**config.mk**
```make
export PLATFORM = asap7
export DESIGN_NAME = lcd_bus_responder
export DESIGN_NICKNAME = d
export VERILOG_FILES = /design/src/rtl/lcd_pkg.sv /design/src/rtl/lcd_en_sync.sv /design/src/rtl/lcd_bus_responder.sv
export SDC_FILE = /design/constraint.sdc
export NUM_CORES = 1
export LEC_CHECK = 0
export ABC_AREA = 1
export BUFFER_PORTS_ARGS = -buffer_cell BUFx4_ASAP7_75t_R
export CAP_MARGIN = 10
export CORE_UTILIZATION = 53
export CORNER = BC
export CTS_CLUSTER_DIAMETER = 8
export DETAILED_ROUTE_END_ITERATION = 16
export GPL_ROUTABILITY_DRIVEN = 0
export HOLD_SLACK_MARGIN = 2.0
export PLACE_DENSITY = 0.7
export SYNTH_ARGS = -nofsm -noshare
export SYNTH_HDL_FRONTEND = slang
export SYNTH_HIERARCHICAL = 1
export SYNTH_MINIMUM_KEEP_SIZE = 0
export SYNTH_SLANG_ARGS = --single-unit
```
**constraint.sdc**
```tcl
# times in ps, capacitances in fF
create_clock -name clock -period 310 [get_ports clock]
set_input_delay 46.5 -clock clock [delete_from_list [all_inputs] [get_ports clock]]
set_output_delay 46.5 -clock clock [all_outputs]
set_load 2 [all_outputs]
```
**src/rtl/lcd_pkg.sv**
```systemverilog
// Shared types, instruction decode and address-counter helpers for the HD44780-style responder.
// Optional display-shift support is enabled in the top module with `define LCD_DISPLAY_SHIFT_EN.
package lcd_pkg;

  typedef enum logic [1:0] {IDLE, EXEC, CLEAR} lcd_state_e;

  typedef enum logic [3:0] {
    INS_NONE, INS_CLEAR, INS_HOME, INS_ENTRY, INS_DISPLAY,
    INS_SHIFT, INS_FUNC, INS_CGRAM, INS_DDRAM
  } lcd_instr_e;

  localparam logic [6:0] LINE1_BASE = 7'h00;
  localparam logic [6:0] LINE2_BASE = 7'h40;
  localparam int         LINE_LEN   = 40;
  localparam int         VIS_COLS   = 16;
  localparam int         DDRAM_SIZE = 2 * LINE_LEN;

  // Field positions inside the instruction byte
  localparam int ENTRY_ID = 1;
  localparam int SHIFT_SC = 3;
  localparam int SHIFT_RL = 2;
  localparam int FUNC_N   = 3;

  // The highest set bit of the instruction byte selects the command.
  function automatic lcd_instr_e decode_instr(input logic [7:0] d);
    lcd_instr_e r;
    casez (d)
      8'b1???_????: r = INS_DDRAM;
      8'b01??_????: r = INS_CGRAM;
      8'b001?_????: r = INS_FUNC;
      8'b0001_????: r = INS_SHIFT;
      8'b0000_1???: r = INS_DISPLAY;
      8'b0000_01??: r = INS_ENTRY;
      8'b0000_001?: r = INS_HOME;
      8'b0000_0001: r = INS_CLEAR;
      default:      r = INS_NONE;
    endcase
    return r;
  endfunction

  function automatic logic [6:0] ac_next(input logic [6:0] ac, input logic inc);
    logic [6:0] r;
    if (inc) begin
      if (ac == LINE1_BASE + 7'(LINE_LEN - 1))      r = LINE2_BASE;
      else if (ac == LINE2_BASE + 7'(LINE_LEN - 1)) r = LINE1_BASE;
      else                                          r = ac + 7'd1;
    end else begin
      if (ac == LINE2_BASE)      r = LINE1_BASE + 7'(LINE_LEN - 1);
      else if (ac == LINE1_BASE) r = LINE2_BASE + 7'(LINE_LEN - 1);
      else                       r = ac - 7'd1;
    end
    return r;
  endfunction

  function automatic logic [6:0] ddram_index(input logic [6:0] ac);
    return ac[6] ? 7'(LINE_LEN) + {1'b0, ac[5:0]} : {1'b0, ac[5:0]};
  endfunction

  function automatic logic ddram_valid(input logic [6:0] ac);
    return ac[5:0] < 6'(LINE_LEN);
  endfunction

  function automatic logic [5:0] shift_step(input logic [5:0] s, input logic right);
    logic [5:0] r;
    if (right) r = (s == 6'(LINE_LEN - 1)) ? 6'd0 : s + 6'd1;
    else       r = (s == 6'd0) ? 6'(LINE_LEN - 1) : s - 6'd1;
    return r;
  endfunction

endpackage

```
**src/rtl/lcd_en_sync.sv**
```systemverilog
// Brings the asynchronous LCD bus into the clock domain: two flops on every bus line,
// plus a falling-edge pulse on the synchronised enable that marks one transfer.
module lcd_en_sync (
  input  logic       clock,
  input  logic       reset_n,
  input  logic       lcd_en,
  input  logic       lcd_rs,
  input  logic       lcd_rw,
  input  logic [7:0] lcd_d,
  output logic       en_s,
  output logic       fall,
  output logic       rs_s,
  output logic       rw_s,
  output logic [7:0] d_s
);

  logic       en_p0, en_p1, en_p2;
  logic       rs_p0, rs_p1;
  logic       rw_p0, rw_p1;
  logic [7:0] d_p0, d_p1;

  always_ff @(posedge clock or negedge reset_n) begin
    if (!reset_n) begin
      en_p0 <= 1'b0;
      en_p1 <= 1'b0;
      en_p2 <= 1'b0;
    end else begin
      en_p0 <= lcd_en;
      en_p1 <= en_p0;
      en_p2 <= en_p1;
    end
  end

  // Same depth as the enable so the captured fields line up with the edge pulse
  always_ff @(posedge clock) begin
    rs_p0 <= lcd_rs;
    rs_p1 <= rs_p0;
    rw_p0 <= lcd_rw;
    rw_p1 <= rw_p0;
    d_p0  <= lcd_d;
    d_p1  <= d_p0;
  end

  assign en_s = en_p1;
  assign fall = en_p2 & ~en_p1;
  assign rs_s = rs_p1;
  assign rw_s = rw_p1;
  assign d_s  = d_p1;

endmodule

```
**src/rtl/lcd_bus_responder.sv**
```systemverilog
// HD44780-compatible bus responder: instruction decode, 2x40 DDRAM, busy/clear sequencing
// and a registered 2x16 readout. `define LCD_DISPLAY_SHIFT_EN adds the display-shift register.
module lcd_bus_responder
  import lcd_pkg::*;
#(
  parameter int         BUSY_CYCLES = 8,
  parameter logic [7:0] CLEAR_CHAR  = 8'h20
) (
  input  logic                         clock,
  input  logic                         reset_n,
  input  logic                         lcd_en,
  input  logic                         lcd_rs,
  input  logic                         lcd_rw,
  input  logic [7:0]                   lcd_d,
  output logic [7:0]                   lcd_d_out,
  output logic                         lcd_d_oe,
  input  logic                         rd_row,
  input  logic [$clog2(VIS_COLS)-1:0]  rd_col,
  output logic [7:0]                   rd_char,
  output logic                         display_on,
  output logic                         cursor_on,
  output logic                         blink_on,
  output logic                         two_line,
  output logic                         busy,
  output logic [6:0]                   ac,
  output logic                         overrun
);

  localparam int               CNT_W      = 16;
  localparam logic [CNT_W-1:0] CLEAR_LAST = CNT_W'(DDRAM_SIZE - 1);

  logic       en_s, fall, rs_s, rw_s;
  logic [7:0] d_s;

  lcd_en_sync u_sync (
    .clock   (clock),
    .reset_n (reset_n),
    .lcd_en  (lcd_en),
    .lcd_rs  (lcd_rs),
    .lcd_rw  (lcd_rw),
    .lcd_d   (lcd_d),
    .en_s    (en_s),
    .fall    (fall),
    .rs_s    (rs_s),
    .rw_s    (rw_s),
    .d_s     (d_s)
  );

  lcd_state_e       state, state_nxt;
  lcd_instr_e       instr;
  logic [CNT_W-1:0] cnt;
  logic             inc_id, cgram_mode;
  logic [5:0]       shift;
  logic             wr_acc, wr_drop, rd_fall, clr_we;
  logic [7:0]       ddram [DDRAM_SIZE];
  logic             mem_we;
  logic [6:0]       mem_waddr;
  logic [7:0]       mem_wdata;
  logic [7:0]       bus_rd_data;
  logic [6:0]       col_sum, col_mod, rd_idx;

  assign instr   = decode_instr(d_s);
  assign wr_acc  = fall & ~rw_s & (state == IDLE);
  assign wr_drop = fall & ~rw_s & (state != IDLE);
  assign rd_fall = fall & rw_s & rs_s;

  always_ff @(posedge clock or negedge reset_n) begin
    if (!reset_n) state <= IDLE;
    else          state <= state_nxt;
  end

  always_comb begin
    state_nxt = state;
    unique case (state)
      IDLE:    if (wr_acc) state_nxt = (!rs_s && instr == INS_CLEAR) ? CLEAR : EXEC;
      EXEC:    if (cnt == '0) state_nxt = IDLE;
      CLEAR:   if (cnt == CLEAR_LAST) state_nxt = IDLE;
      default: state_nxt = IDLE;
    endcase
  end

  always_comb begin
    busy   = (state != IDLE);
    clr_we = (state == CLEAR);
  end

  // EXEC counts down to zero; CLEAR counts up and doubles as the fill address
  always_ff @(posedge clock or negedge reset_n) begin
    if (!reset_n) begin
      cnt <= '0;
    end else if (state == IDLE) begin
      if (wr_acc) cnt <= (!rs_s && instr == INS_CLEAR) ? '0 : CNT_W'(BUSY_CYCLES - 1);
    end else if (state == EXEC) begin
      cnt <= cnt - 1'b1;
    end else begin
      cnt <= cnt + 1'b1;
    end
  end

  always_ff @(posedge clock or negedge reset_n) begin
    if (!reset_n) begin
      ac         <= '0;
      inc_id     <= 1'b1;
      cgram_mode <= 1'b0;
      display_on <= 1'b0;
      cursor_on  <= 1'b0;
      blink_on   <= 1'b0;
      two_line   <= 1'b0;
      overrun    <= 1'b0;
    end else begin
      if (wr_drop) overrun <= 1'b1;
      if (wr_acc && rs_s) begin
        if (!cgram_mode) ac <= ac_next(ac, inc_id);
      end else if (wr_acc) begin
        case (instr)
          INS_CLEAR: begin
            ac         <= LINE1_BASE;
            inc_id     <= 1'b1;
            cgram_mode <= 1'b0;
          end
          INS_HOME: begin
            ac         <= LINE1_BASE;
            cgram_mode <= 1'b0;
          end
          INS_ENTRY:   inc_id <= d_s[ENTRY_ID];
          INS_DISPLAY: {display_on, cursor_on, blink_on} <= d_s[2:0];
          INS_SHIFT:   if (!d_s[SHIFT_SC]) ac <= ac_next(ac, d_s[SHIFT_RL]);
          INS_FUNC:    two_line <= d_s[FUNC_N];
          INS_CGRAM:   cgram_mode <= 1'b1;
          INS_DDRAM: begin
            ac         <= d_s[6:0];
            cgram_mode <= 1'b0;
          end
          default: ;
        endcase
      end else if (rd_fall) begin
        ac <= ac_next(ac, inc_id);
      end
    end
  end

`ifdef LCD_DISPLAY_SHIFT_EN
  logic entry_s;

  always_ff @(posedge clock or negedge reset_n) begin
    if (!reset_n) begin
      shift   <= '0;
      entry_s <= 1'b0;
    end else if (wr_acc && rs_s) begin
      if (entry_s && !cgram_mode) shift <= shift_step(shift, inc_id);
    end else if (wr_acc) begin
      case (instr)
        INS_CLEAR, INS_HOME: shift <= '0;
        INS_ENTRY:           entry_s <= d_s[0];
        INS_SHIFT:           if (d_s[SHIFT_SC]) shift <= shift_step(shift, d_s[SHIFT_RL]);
        default: ;
      endcase
    end
  end
`else
  assign shift = '0;
`endif

  // Single DDRAM write port: clear fill and bus data writes never coincide
  always_comb begin
    mem_we    = 1'b0;
    mem_waddr = ddram_index(ac);
    mem_wdata = d_s;
    if (clr_we) begin
      mem_we    = 1'b1;
      mem_waddr = cnt[6:0];
      mem_wdata = CLEAR_CHAR;
    end else if (wr_acc && rs_s && !cgram_mode && ddram_valid(ac)) begin
      mem_we = 1'b1;
    end
  end

  always_ff @(posedge clock) begin
    if (mem_we) ddram[mem_waddr] <= mem_wdata;
  end

  assign bus_rd_data = ddram_valid(ac) ? ddram[ddram_index(ac)] : 8'h00;

  always_ff @(posedge clock or negedge reset_n) begin
    if (!reset_n) begin
      lcd_d_oe  <= 1'b0;
      lcd_d_out <= '0;
    end else begin
      lcd_d_oe <= en_s & rw_s;
      if (en_s && rw_s) lcd_d_out <= rs_s ? bus_rd_data : {busy, ac};
    end
  end

  always_comb begin
    col_sum = {3'b000, rd_col} + {1'b0, shift};
    col_mod = (col_sum >= 7'(LINE_LEN)) ? col_sum - 7'(LINE_LEN) : col_sum;
    rd_idx  = rd_row ? col_mod + 7'(LINE_LEN) : col_mod;
  end

  // A write landing on the cell being read is forwarded so the readout never lags it
  always_ff @(posedge clock or negedge reset_n) begin
    if (!reset_n)                           rd_char <= '0;
    else if (!display_on)                   rd_char <= CLEAR_CHAR;
    else if (mem_we && mem_waddr == rd_idx) rd_char <= mem_wdata;
    else                                    rd_char <= ddram[rd_idx];
  end

endmodule

```
==> results.py, run 1 <==
metrics = {
    "run_status": {
        "outcome": "finished clean",
    },
    "timing": {
        "finClkSkew_ps": 10.3,
        "finalCriticalPeriod_ps": 306,
        "setup_slack_ps": 4.26,
        "tightest_slew_ps": 172,
        "rsz0062_at_grt": "yes",
        "drv_slew": 0,
        "clock.fmax_mhz": 3270,
        "setup_viol": 0,
        "hold_violations": 0,
        "relSlewSlack_pct": 46.2,
        "fin_crit_sh_pct": 98.6,
    },
    "critical_path": {
        "critPathRequiredTime_ps": 264,
        "worst_path_largest_cell_delay_ps": 62,
        "worst-setup-path-type": "flip-flop to output port",
        "crit_chain": "INVx3 > BUFx4 > BUFx4",
        "cp.arrival_ps": 259,
        "cp_slowest_cell": "DFFASRHQNx1",
        "path_delay_family": "buffers and inverters",
        "start_kind": "flip-flop",
        "critPathMaxFanout": 22,
        "worst-path-buf-inv": 3,
        "end_kind": "output port",
        "crit_top_cell": "BUFx4",
    },
    "cells_and_area": {
        "nFillCells": 5432,
        "final_area_sq_um": 595,
        "nets": 4542,
        "utilization_pct": 56.4,
        "syn2layout_area_growth_pct": 5.49,
        "drive_gt1_share_pct": 21.7,
        "n_antenna_cell": 0,
    },
    "synthesis": {
        "ys_top_cells_by_area": "DFFHQNx1 (34%), AO21x1 (16%), NOR2x1 (9.3%), AOI21x1 (5.9%), OAI21x1 (4.7%)",
        "synthFlopType": "DFFHQNx1",
        "yosys.area_share.simple_pct": 18.8,
        "synth_cell_types": 49,
        "yosys_warnings": 33,
        "synth_adder_area_share_pct": 0.0362,
        "avgSynthCellArea_sq_um": 0.125,
        "synth_seq_cells": 712,
        "synthTopCellsByCount": "AO21x1 (1035), DFFHQNx1 (660), NOR2x1 (598)",
        "synth_comb_area_leader": "compound AO/OA/AOI/OAI gates",
        "synth.most_common_cell": "AO21x1",
        "async_flop_share_pct": 7.30,
        "synth_top_area_share_pct": 34.1,
        "synth_xor_area_share_pct": 1.08,
        "synth.cell_area_sq_um": 564,
        "synth_seq_area_share_pct": 37.6,
        "syn-instance-count": 4511,
        "synth_top_area_cell": "DFFHQNx1",
        "synth_compound_area_share_pct": 34.7,
    },
    "drt": {
        "drc": 0,
        "antenna_left": 0,
        "wire_per_inst_um": 2.77,
        "totalWireLength_um": 13500,
        "dr_total_vias": 39600,
        "drtPass1Iterations": 4,
        "vias_per_cell": 8.15,
        "drt_iter0_markers": 844,
    },
    "floorplanning": {
        "core_sq_um": 1060,
        "ios": 48,
        "dieWidth_um": 34.6,
        "die_h_um": 34.6,
        "initial_utilization_pct": 53.5,
        "dieArea_sq_um": 1200,
        "fp-row-count": 120,
    },
    "clocking": {
        "cts_root_buf": "BUFx8",
        "insertion_delay_ps": 82,
        "cts_max_level": 2,
        "clkTransAtPathRegs_ps": 14,
        "cts_tree": "done",
        "cts.sinks": 712,
        "clock_path_buffers": 3,
        "cts_inserted_buffers": 47,
    },
    "placed_design": {
        "dp_slack_ps": -2.61,
        "numPortBuffers": 47,
        "dpl.hpwl_um": 8880,
        "place_area_sq_um": 565,
    },
    "pwr": {
        "p_leak_nw": 370,
        "vdd_drop_max_mv": 15.8,
        "powerDensity_nw_per_um2": 24000,
    },
    "run": {
        "drv_cap": 0,
    },
    "global_routing": {
        "grt_pass1_wl_um": 19900,
        "grt_usage_pct": 13.2,
        "grt_max_degree": 60,
        "overflow": 0,
        "grt_pass1_vias": 33800,
    },
    "hold_path": {
        "hold_path_class": "input port to flip-flop",
    },
}
final timing paths:
path                                          end              startpoint  slack [ps]  cells after the start
setup / recovery                            ac[2]       ac[2]$_DFFE_PN0P_           4                      3
hold / removal               rd_char[7]$_DFF_PN0_                  rd_row          18                      6
setup reg to reg           ddram[40][6]$_DFFE_PP_       ac[4]$_DFFE_PN0P_           6                     12
hold reg to reg             u_sync/d_s[7]$_DFF_P_  u_sync/d_p0[7]$_DFF_P_          27                      1
max in group asynchronous       ac[3]$_DFFE_PN0P_                 reset_n         203                      6
min in group asynchronous      inc_id$_DFFE_PN1P_                 reset_n          23                      6
what timing repair did:
item | in CTS | in global routing
gates cloned | 0 | 0
setup buffers | 1 | 27
pin swaps | 0 | 15
hold buffers | 50 | 0
gates resized for setup | 0 | 4
setup endpoints to repair | 20 | 137
endpoints found under the hold margin | 63 | 0
per-layer routing:
layer	track usage (%)	wire length (um)	vias up
M5	1.57	198	2
M3	26.4	6450	2324
M1	-	-	15000
M7	0	0	-
M2	32.8	5220	22100
M4	3.67	1610	150
M6	0	3	0
state kept, by name (all words and copies together) (netlist names), 2 cells and up:
register     flops
ac               7
cnt             16
ddram          640
lcd_d_out        8
rd_char          8
state            2
u_sync/d_p0      8
u_sync/d_s       8
metrics by stage:
step / std cells / power (mW) / TNS, ps / hold slack, ps
6_report: 4862 / 14.3 / 0 / 17.8
5_1_grt: 4862 / 14.7 / -6.01 / 12.6
4_1_cts: 4835 / 14.3 / 0 / 7.97
3_5_place_dp: 4697 / 11.2 / -8.60 / 28.6
3_3_place_gp: 4697 / 11.2 / -6.02 / 28.5
2_1_floorplan: 4561 / 10.1 / 0 / 20.7
worst reg2reg max path, delay by kind of cell, from the launching register on:
| family | cells | stage delay, ps |
|---|---|---|
| compound gates | 2 | 41 |
| flops | 1 | 58 |
| buf+inv | 3 | 42 |
| xor+xnor | 1 | 27 |
| simple gates | 6 | 126 |
kinds of logic (layout without fill, tap and decap cells):
group / after synthesis / count (layout)
AOI/OAI and AO/OA: 1970 / 1970
xor gates and xnor gates: 38 / 38
adders and majority gates: 1 / 1
buffers and inverters: 659 / 659
DFF: 712 / 712
other: 2 / 52
and+or+nand+nor: 1129 / 1129
placed cells by master (no fill, tap or decap), types with 5 or more instances in the layout:
master        instances
AO21x1             1034
DFFHQNx1            660
NOR2x1              598
AOI21x1             284
INVx1               281
NAND2x1             264
OA21x2              247
OAI21x1             226
AO21x2              116
BUFx3               100
AND2x2               68
BUFx6f               68
NOR2x2               61
BUFx2                53
AND3x1               52
DFFASRHQNx1          52
TIEHIx1              52
BUFx4                49
BUFx16f              44
XOR2x2               36
NAND2x2              35
OAI22x1              19
OA211x2              18
INVx2                15
OR2x2                13
NOR3x1               10
INVx3                 9
NAND3x1               8
BUFx8                 8
AO32x1                7
AND4x2                6
INVx4                 5
CKINVDCx5p33          5
layout make-up:
cell class	count	area (sq um)	area share [%]
well taps	301	8.78	1.47
multi-input cells	3138	308	51.8
repair buffers	267	27.3	4.59
clock inverters	26	5.61	0.943
inverters	305	13.9	2.34
clock buffers	61	17.2	2.89
tie cells	52	2.27	0.382
flip-flops and latches	712	212	35.6
report_power, final:
part           total (mW)  switching [mW]  internal, mW  leakage [nW]
Clock                3.11            1.47          1.64          19.8
Combinational        7.18            4.30          2.88           259
Sequential           3.99           0.212          3.78          90.8
No activity file was read; power rests on OpenSTA's default activity.
==> run 2, diff against run 1 <==
--- a/config.mk
+++ b/config.mk
@@ -15,6 +15,7 @@
 export GPL_ROUTABILITY_DRIVEN = 0
 export HOLD_SLACK_MARGIN = 2.0
 export PLACE_DENSITY = 0.7
+export REMOVE_ABC_BUFFERS = 1
 export SYNTH_ARGS = -nofsm -noshare
 export SYNTH_HDL_FRONTEND = slang
 export SYNTH_HIERARCHICAL = 1
==> results.py, run 2 (synthesized netlist as in run 1, its figures left out) <==
metrics = {
    "drt": {
        "antenna_left": 0,
        "drc": 0,
        "wire_per_inst_um": 2.80,
        "drtPass1Iterations": 4,
        "drt_iter0_markers": 868,
        "vias_per_cell": 8.20,
        "dr_total_vias": 39900,
        "totalWireLength_um": 13600,
    },
    "clocking": {
        "insertion_delay_ps": 82,
        "clock_path_buffers": 3,
        "cts.sinks": 712,
        "clkTransAtPathRegs_ps": 12,
        "cts_max_level": 2,
        "cts_root_buf": "BUFx8",
        "cts_inserted_buffers": 47,
        "cts_tree": "done",
    },
    "timing": {
        "tightest_slew_ps": 208,
        "setup_viol": 3,
        "finalCriticalPeriod_ps": 313,
        "setup_slack_ps": -2.98,
        "clock.fmax_mhz": 3200,
        "finClkSkew_ps": 9.45,
        "hold_slack_ps": 15.0,
        "drv_slew": 0,
        "fin_crit_sh_pct": 101,
        "hold_violations": 0,
        "relSlewSlack_pct": 35.0,
    },
    "pwr": {
        "powerDensity_nw_per_um2": 24300,
        "p_sw_mw": 6.05,
        "comb_power_share_pct": 50.7,
        "p_leak_nw": 373,
        "p_int_mw": 8.49,
        "clock_power_share_pct": 21.8,
        "power.total_mw": 14.5,
        "vdd_drop_max_mv": 17.0,
        "swShare_pct": 41.6,
        "p_seq_share_pct": 27.5,
    },
    "cells_and_area": {
        "final_common_cell": "AO21x1",
        "syn2layout_area_growth_pct": 6.11,
        "nets": 4545,
        "top_register": "ddram",
        "utilization_pct": 56.8,
        "drive_gt1_share_pct": 21.7,
        "nFillCells": 5463,
        "final_cells": 4865,
        "n_antenna_cell": 0,
        "final_cell_mix": "AO21x1 (1035), DFFHQNx1 (660), NOR2x1 (598)",
        "largest_reg_flops": 640,
        "top_regs": "ddram: 640 flops, cnt: 16 flops",
    },
    "floorplanning": {
        "dieWidth_um": 34.6,
        "fp-row-count": 120,
        "die_h_um": 34.6,
        "dieArea_sq_um": 1200,
        "initial_utilization_pct": 53.5,
        "core_sq_um": 1060,
        "ios": 48,
    },
    "placed_design": {
        "dpl.hpwl_um": 8680,
        "place_inst": 4681,
        "numPortBuffers": 47,
    },
    "critical_path": {
        "critPathRequiredTime_ps": 376,
        "worst-setup-path-type": "flip-flop to flip-flop",
        "critPathMaxFanout": 59,
        "start_kind": "flip-flop",
        "startpoint": "ac[0]$_DFFE_PN0P_",
        "cp_slowest_cell": "DFFASRHQNx1",
        "cp.arrival_ps": 379,
        "end_kind": "flip-flop",
        "worst_path_largest_cell_delay_ps": 49,
        "r2r-start": "ac[0]$_DFFE_PN0P_",
        "crit_chain": "BUFx3 > BUFx3 > INVx3 > BUFx6f > AO21x1 > AO21x1 > AO21x1 > OAI21x1 > OAI21x1 > AOI21x1 > OAI21x1 > AOI21x1",
    },
    "global_routing": {
        "grt_pass1_vias": 33600,
        "grt_max_degree": 96,
        "grt_pass1_wl_um": 19800,
        "grt_usage_pct": 13.1,
        "overflow": 0,
    },
    "run_status": {
        "outcome": "finished with violations",
        "violations": "negative setup slack",
    },
    "hold_path": {
        "hold_path_class": "input port to async pin",
    },
    "run": {
        "drv_cap": 0,
    },
}
-- run 2: per-stage QoR --
step / cell area (sq um) / setup TNS [ps] / setup slack (ps)
finish: 599 / -6.16 / -2.98
global route: 599 / -1.13 / -1.12
CTS: 591 / 0 / 0.474
detailed placement: 564 / 0 / 1.24
global placement: 564 / 0 / 4.63
floorplan: 536 / -1943130 / -2962
-- run 2: cell type report --
type | count | area (sq um) | share of cell area, %
flip-flops and latches | 712 | 212 | 35.4
clock inverters | 26 | 5.73 | 0.957
inverters | 305 | 14.0 | 2.33
tie cells | 52 | 2.27 | 0.380
repair buffers | 270 | 30.5 | 5.09
well taps | 301 | 8.78 | 1.47
clock buffers | 61 | 17.4 | 2.91
multi-input cells | 3138 | 308 | 51.4
-- run 2: final timing paths --
kind	slack [ps]	cells after the start	end
worst max-delay path	-3	12	lcd_d_out[5]$_DFFE_PN0P_
worst min-delay path	15	5	inc_id$_DFFE_PN1P_
worst max register to register	-3	12	lcd_d_out[5]$_DFFE_PN0P_
worst min register to register	26	1	u_sync/d_s[1]$_DFF_P_
max in group asynchronous	212	5	lcd_d_out[0]$_DFFE_PN0P_
min in group clock	16	5	u_sync/d_p0[6]$_DFF_P_
-- run 2: metal layers --
layer  routed length (um)  vias up  GRT usage [%]
M1                      -    15000              -
M5                    203        0           1.53
M3                   6620     2465           26.7
M2                   5300    22200           32.6
M4                   1520      166           3.08
M7                      0        -              0
M6                      0        0              0
-- run 2: worst max-delay path, delay by kind of cell (launching register included) --
kind / cells / cell delay (ps)
AOI/OAI and AO/OA: 8 / 127
buffers and inverters: 4 / 71
DFF: 1 / 49
-- run 2: repair_timing --
item / in CTS / in global routing
gates resized for setup: 0 / 34
hold endpoints to repair: 63 / 0
setup endpoints to repair: 0 / 290
setup buffers: 0 / 38
hold buffers: 49 / 0
-- run 2: power by group through the flow --
stage	Sequential [mW]	Clock, mW	Combinational, mW
floorplan	4.27	0	5.19
global placement	4.11	0	7.02
detailed placement	4.11	0	7.04
CTS	4.00	3.19	7.07
global route	4.00	3.29	7.62
finish	3.99	3.17	7.37
==> run 3, diff against run 2 <==
--- a/config.mk
+++ b/config.mk
@@ -5,7 +5,6 @@
 export SDC_FILE = /design/constraint.sdc
 export NUM_CORES = 1
 export LEC_CHECK = 0
-export ABC_AREA = 1
 export BUFFER_PORTS_ARGS = -buffer_cell BUFx4_ASAP7_75t_R
 export CAP_MARGIN = 10
 export CORE_UTILIZATION = 53
==> results.py, run 3 <==
metrics = {
    "floorplanning": {
        "die_h_um": 34.6,
        "initial_utilization_pct": 53.4,
        "fp-row-count": 120,
        "core_sq_um": 1050,
        "dieArea_sq_um": 1190,
        "ios": 48,
        "dieWidth_um": 34.6,
    },
    "placed_design": {
        "place_inst": 4768,
        "numPortBuffers": 47,
        "dpl.hpwl_um": 9450,
        "dp_slack_ps": 7.26,
    },
    "drt": {
        "drt_iter0_markers": 1260,
        "totalWireLength_um": 14000,
        "wire_per_inst_um": 2.86,
        "antenna_left": 0,
        "vias_per_cell": 8.44,
        "dr_total_vias": 41400,
        "drc": 0,
        "drtPass1Iterations": 4,
    },
    "timing": {
        "hold_violations": 0,
        "rsz0062_at_grt": "yes",
        "drv_slew": 0,
        "clock.fmax_mhz": 3150,
        "setup_slack_ps": -7.95,
        "fin_crit_sh_pct": 103,
        "setup_viol": 5,
        "tightest_slew_ps": 205,
        "hold_slack_ps": 15.0,
        "finClkSkew_ps": 11.1,
        "fin_tns_setup_ps": -18.6,
        "relSlewSlack_pct": 36.1,
        "finalCriticalPeriod_ps": 318,
    },
    "synthesis": {
        "synth_cell_types": 53,
        "yosys_warnings": 33,
        "ys_top_cells_by_area": "DFFHQNx1 (34%), NAND2x1 (11%), OA211x2 (9.5%), AO21x1 (8.4%), OA21x2 (6.6%)",
        "synth.most_common_cell": "NAND2x1",
        "synth_seq_area_share_pct": 37.8,
        "synth_seq_cells": 712,
        "synth_top_area_cell": "DFFHQNx1",
        "synth.cell_area_sq_um": 562,
        "synthTopCellsByCount": "NAND2x1 (678), DFFHQNx1 (660), AO21x1 (537)",
        "async_flop_share_pct": 7.30,
        "avgSynthCellArea_sq_um": 0.122,
        "synth_top_area_share_pct": 34.2,
        "synthFlopType": "DFFHQNx1",
        "syn-instance-count": 4601,
    },
    "cells_and_area": {
        "final_common_cell": "NAND2x1",
        "final-seq-area_sq_um": 212,
        "nets": 4587,
        "final_cells": 4907,
        "n_antenna_cell": 0,
        "syn2layout_area_growth_pct": 5.43,
        "final_cell_mix": "NAND2x1 (677), DFFHQNx1 (660), AO21x1 (536)",
        "multi_input_area_sq_um": 296,
        "drive_gt1_share_pct": 30.0,
        "top_regs": "ddram: 640 flops, cnt: 16 flops",
        "largest_reg_flops": 640,
        "nFillCells": 5454,
        "top_register": "ddram",
    },
    "global_routing": {
        "grt_usage_pct": 13.6,
        "grt_pass1_vias": 34700,
        "grt_max_degree": 87,
        "overflow": 0,
        "grt_pass1_wl_um": 20500,
    },
    "clocking": {
        "clkTransAtPathRegs_ps": 15,
        "cts_max_level": 2,
        "cts.sinks": 712,
        "cts_root_buf": "BUFx8",
        "cts_inserted_buffers": 48,
        "cts_tree": "done",
        "insertion_delay_ps": 85,
        "clock_path_buffers": 3,
    },
    "critical_path": {
        "worst-setup-path-type": "flip-flop to flip-flop",
        "reg2reg_setup_slack_ps": -8,
        "r2r_cells": 7,
        "rr_endpoint": "lcd_d_out[6]$_DFFE_PN0P_",
        "start_kind": "flip-flop",
        "end_kind": "flip-flop",
        "critPathRequiredTime_ps": 384,
        "cp.arrival_ps": 392,
        "r2r-start": "ac[0]$_DFFE_PN0P_",
        "critPathMaxFanout": 86,
    },
    "run": {
        "drv_cap": 0,
    },
    "run_status": {
        "outcome": "finished with violations",
        "violations": "negative setup slack",
    },
    "hold_path": {
        "holdPathStages": 5,
        "whs_endpoint": "u_sync/d_p0[3]$_DFF_P_",
        "hold_path_class": "input port to flip-flop",
        "hold_start": "lcd_d[3]",
    },
    "pwr": {
        "powerDensity_nw_per_um2": 23300,
        "vdd_drop_max_mv": 15.4,
        "p_leak_nw": 408,
    },
}
==> run 3: cell count changes after synthesis, sizes merged, moves of 62 or more <==
cell	before	now
INV	305	457
AND3	53	186
NOR2	659	229
OA211	18	458
NAND2	299	697
OAI21	226	33
BUF	354	416
AOI21	284	14
OR3	3	207
AO21	1150	542
OA21	247	361
==> run 3: worst max path at each step <==
| stage | end | start | slack [ps] |
|---|---|---|---|
| final | lcd_d_out[6]$_DFFE_PN0P_ | ac[0]$_DFFE_PN0P_ | -8 |
| after floorplan | ddram[13][0]$_DFFE_PP_ | ac[0]$_DFFE_PN0P_ | -2098 |
| after detailed placement | ddram[52][5]$_DFFE_PP_ | state[1]$_DFFE_PN0P_ | 7 |
| after global routing | cnt[8]$_DFFE_PN0P_ | state[1]$_DFFE_PN0P_ | -1 |
| after CTS | ddram[52][7]$_DFFE_PP_ | state[1]$_DFFE_PN0P_ | 3 |
| after global placement | ddram[52][5]$_DFFE_PP_ | state[1]$_DFFE_PN0P_ | 9 |
==> run 3: power by group <==
part           internal [mW]  switching [mW]
logic                   2.87            3.45
registers               3.88           0.231
clock network           1.83            1.53
total                   8.59            5.21
==> run 3: final cells by class <==
type                       count  share of cell area (%)
inverter                     457                    3.41
tap                          301                    1.48
multi-input combinational   3015                    49.9
clock buffer                  65                    3.16
tie                           52                   0.384
timing repair buffer         282                    4.79
sequential                   712                    35.8
clock inverter                23                    1.03
==> run 3: repair_timing <==
action,4_1_cts,5_1_grt
endpoints found under the hold margin,63,0
gates resized for setup,0,8
hold buffers,46,0
setup endpoints to repair,0,270
setup buffers,0,4
==> run 3: worst max-delay path: stages (launching register included) <==
cell	delay (ps)
DFFASRHQNx1	54
BUFx3	27
BUFx24	25
OA211x2	52
OR3x1	29
AO32x1	24
OR3x1	25
OA21x2	19
==> run 3: metrics by stage <==
step / total power [mW] / utilization [%] / area [sq um]
5_1_grt: 14.1 / 56.3 / 593
2_1_floorplan: 8.28 / - / 530
6_report: 13.8 / 56.3 / 593
4_1_cts: 13.7 / 56.2 / 592
3_5_place_dp: 10.4 / 53.5 / 564
3_3_place_gp: 10.4 / 53.5 / 564
==> run 3: cell families (layout without fill, tap and decap cells) <==
kind of cell	Yosys count	after routing	synth area share (%)
adders and majority gates	1	1	0.0363
other	2	52	0.0156
buffers and inverters	873	827	9.63
AOI/OAI and AO/OA	1492	1492	27.7
DFF	712	712	37.8
xor gates and xnor gates	20	20	0.571
and+or+nand+nor	1501	1502	24.3
==> run 3: per-layer routing <==
layer	wire (um)	track usage, %
M2	5220	34.0
M3	6540	26.6
M4	1890	3.49
M5	351	2.44
M6	2	0
M7	0	0
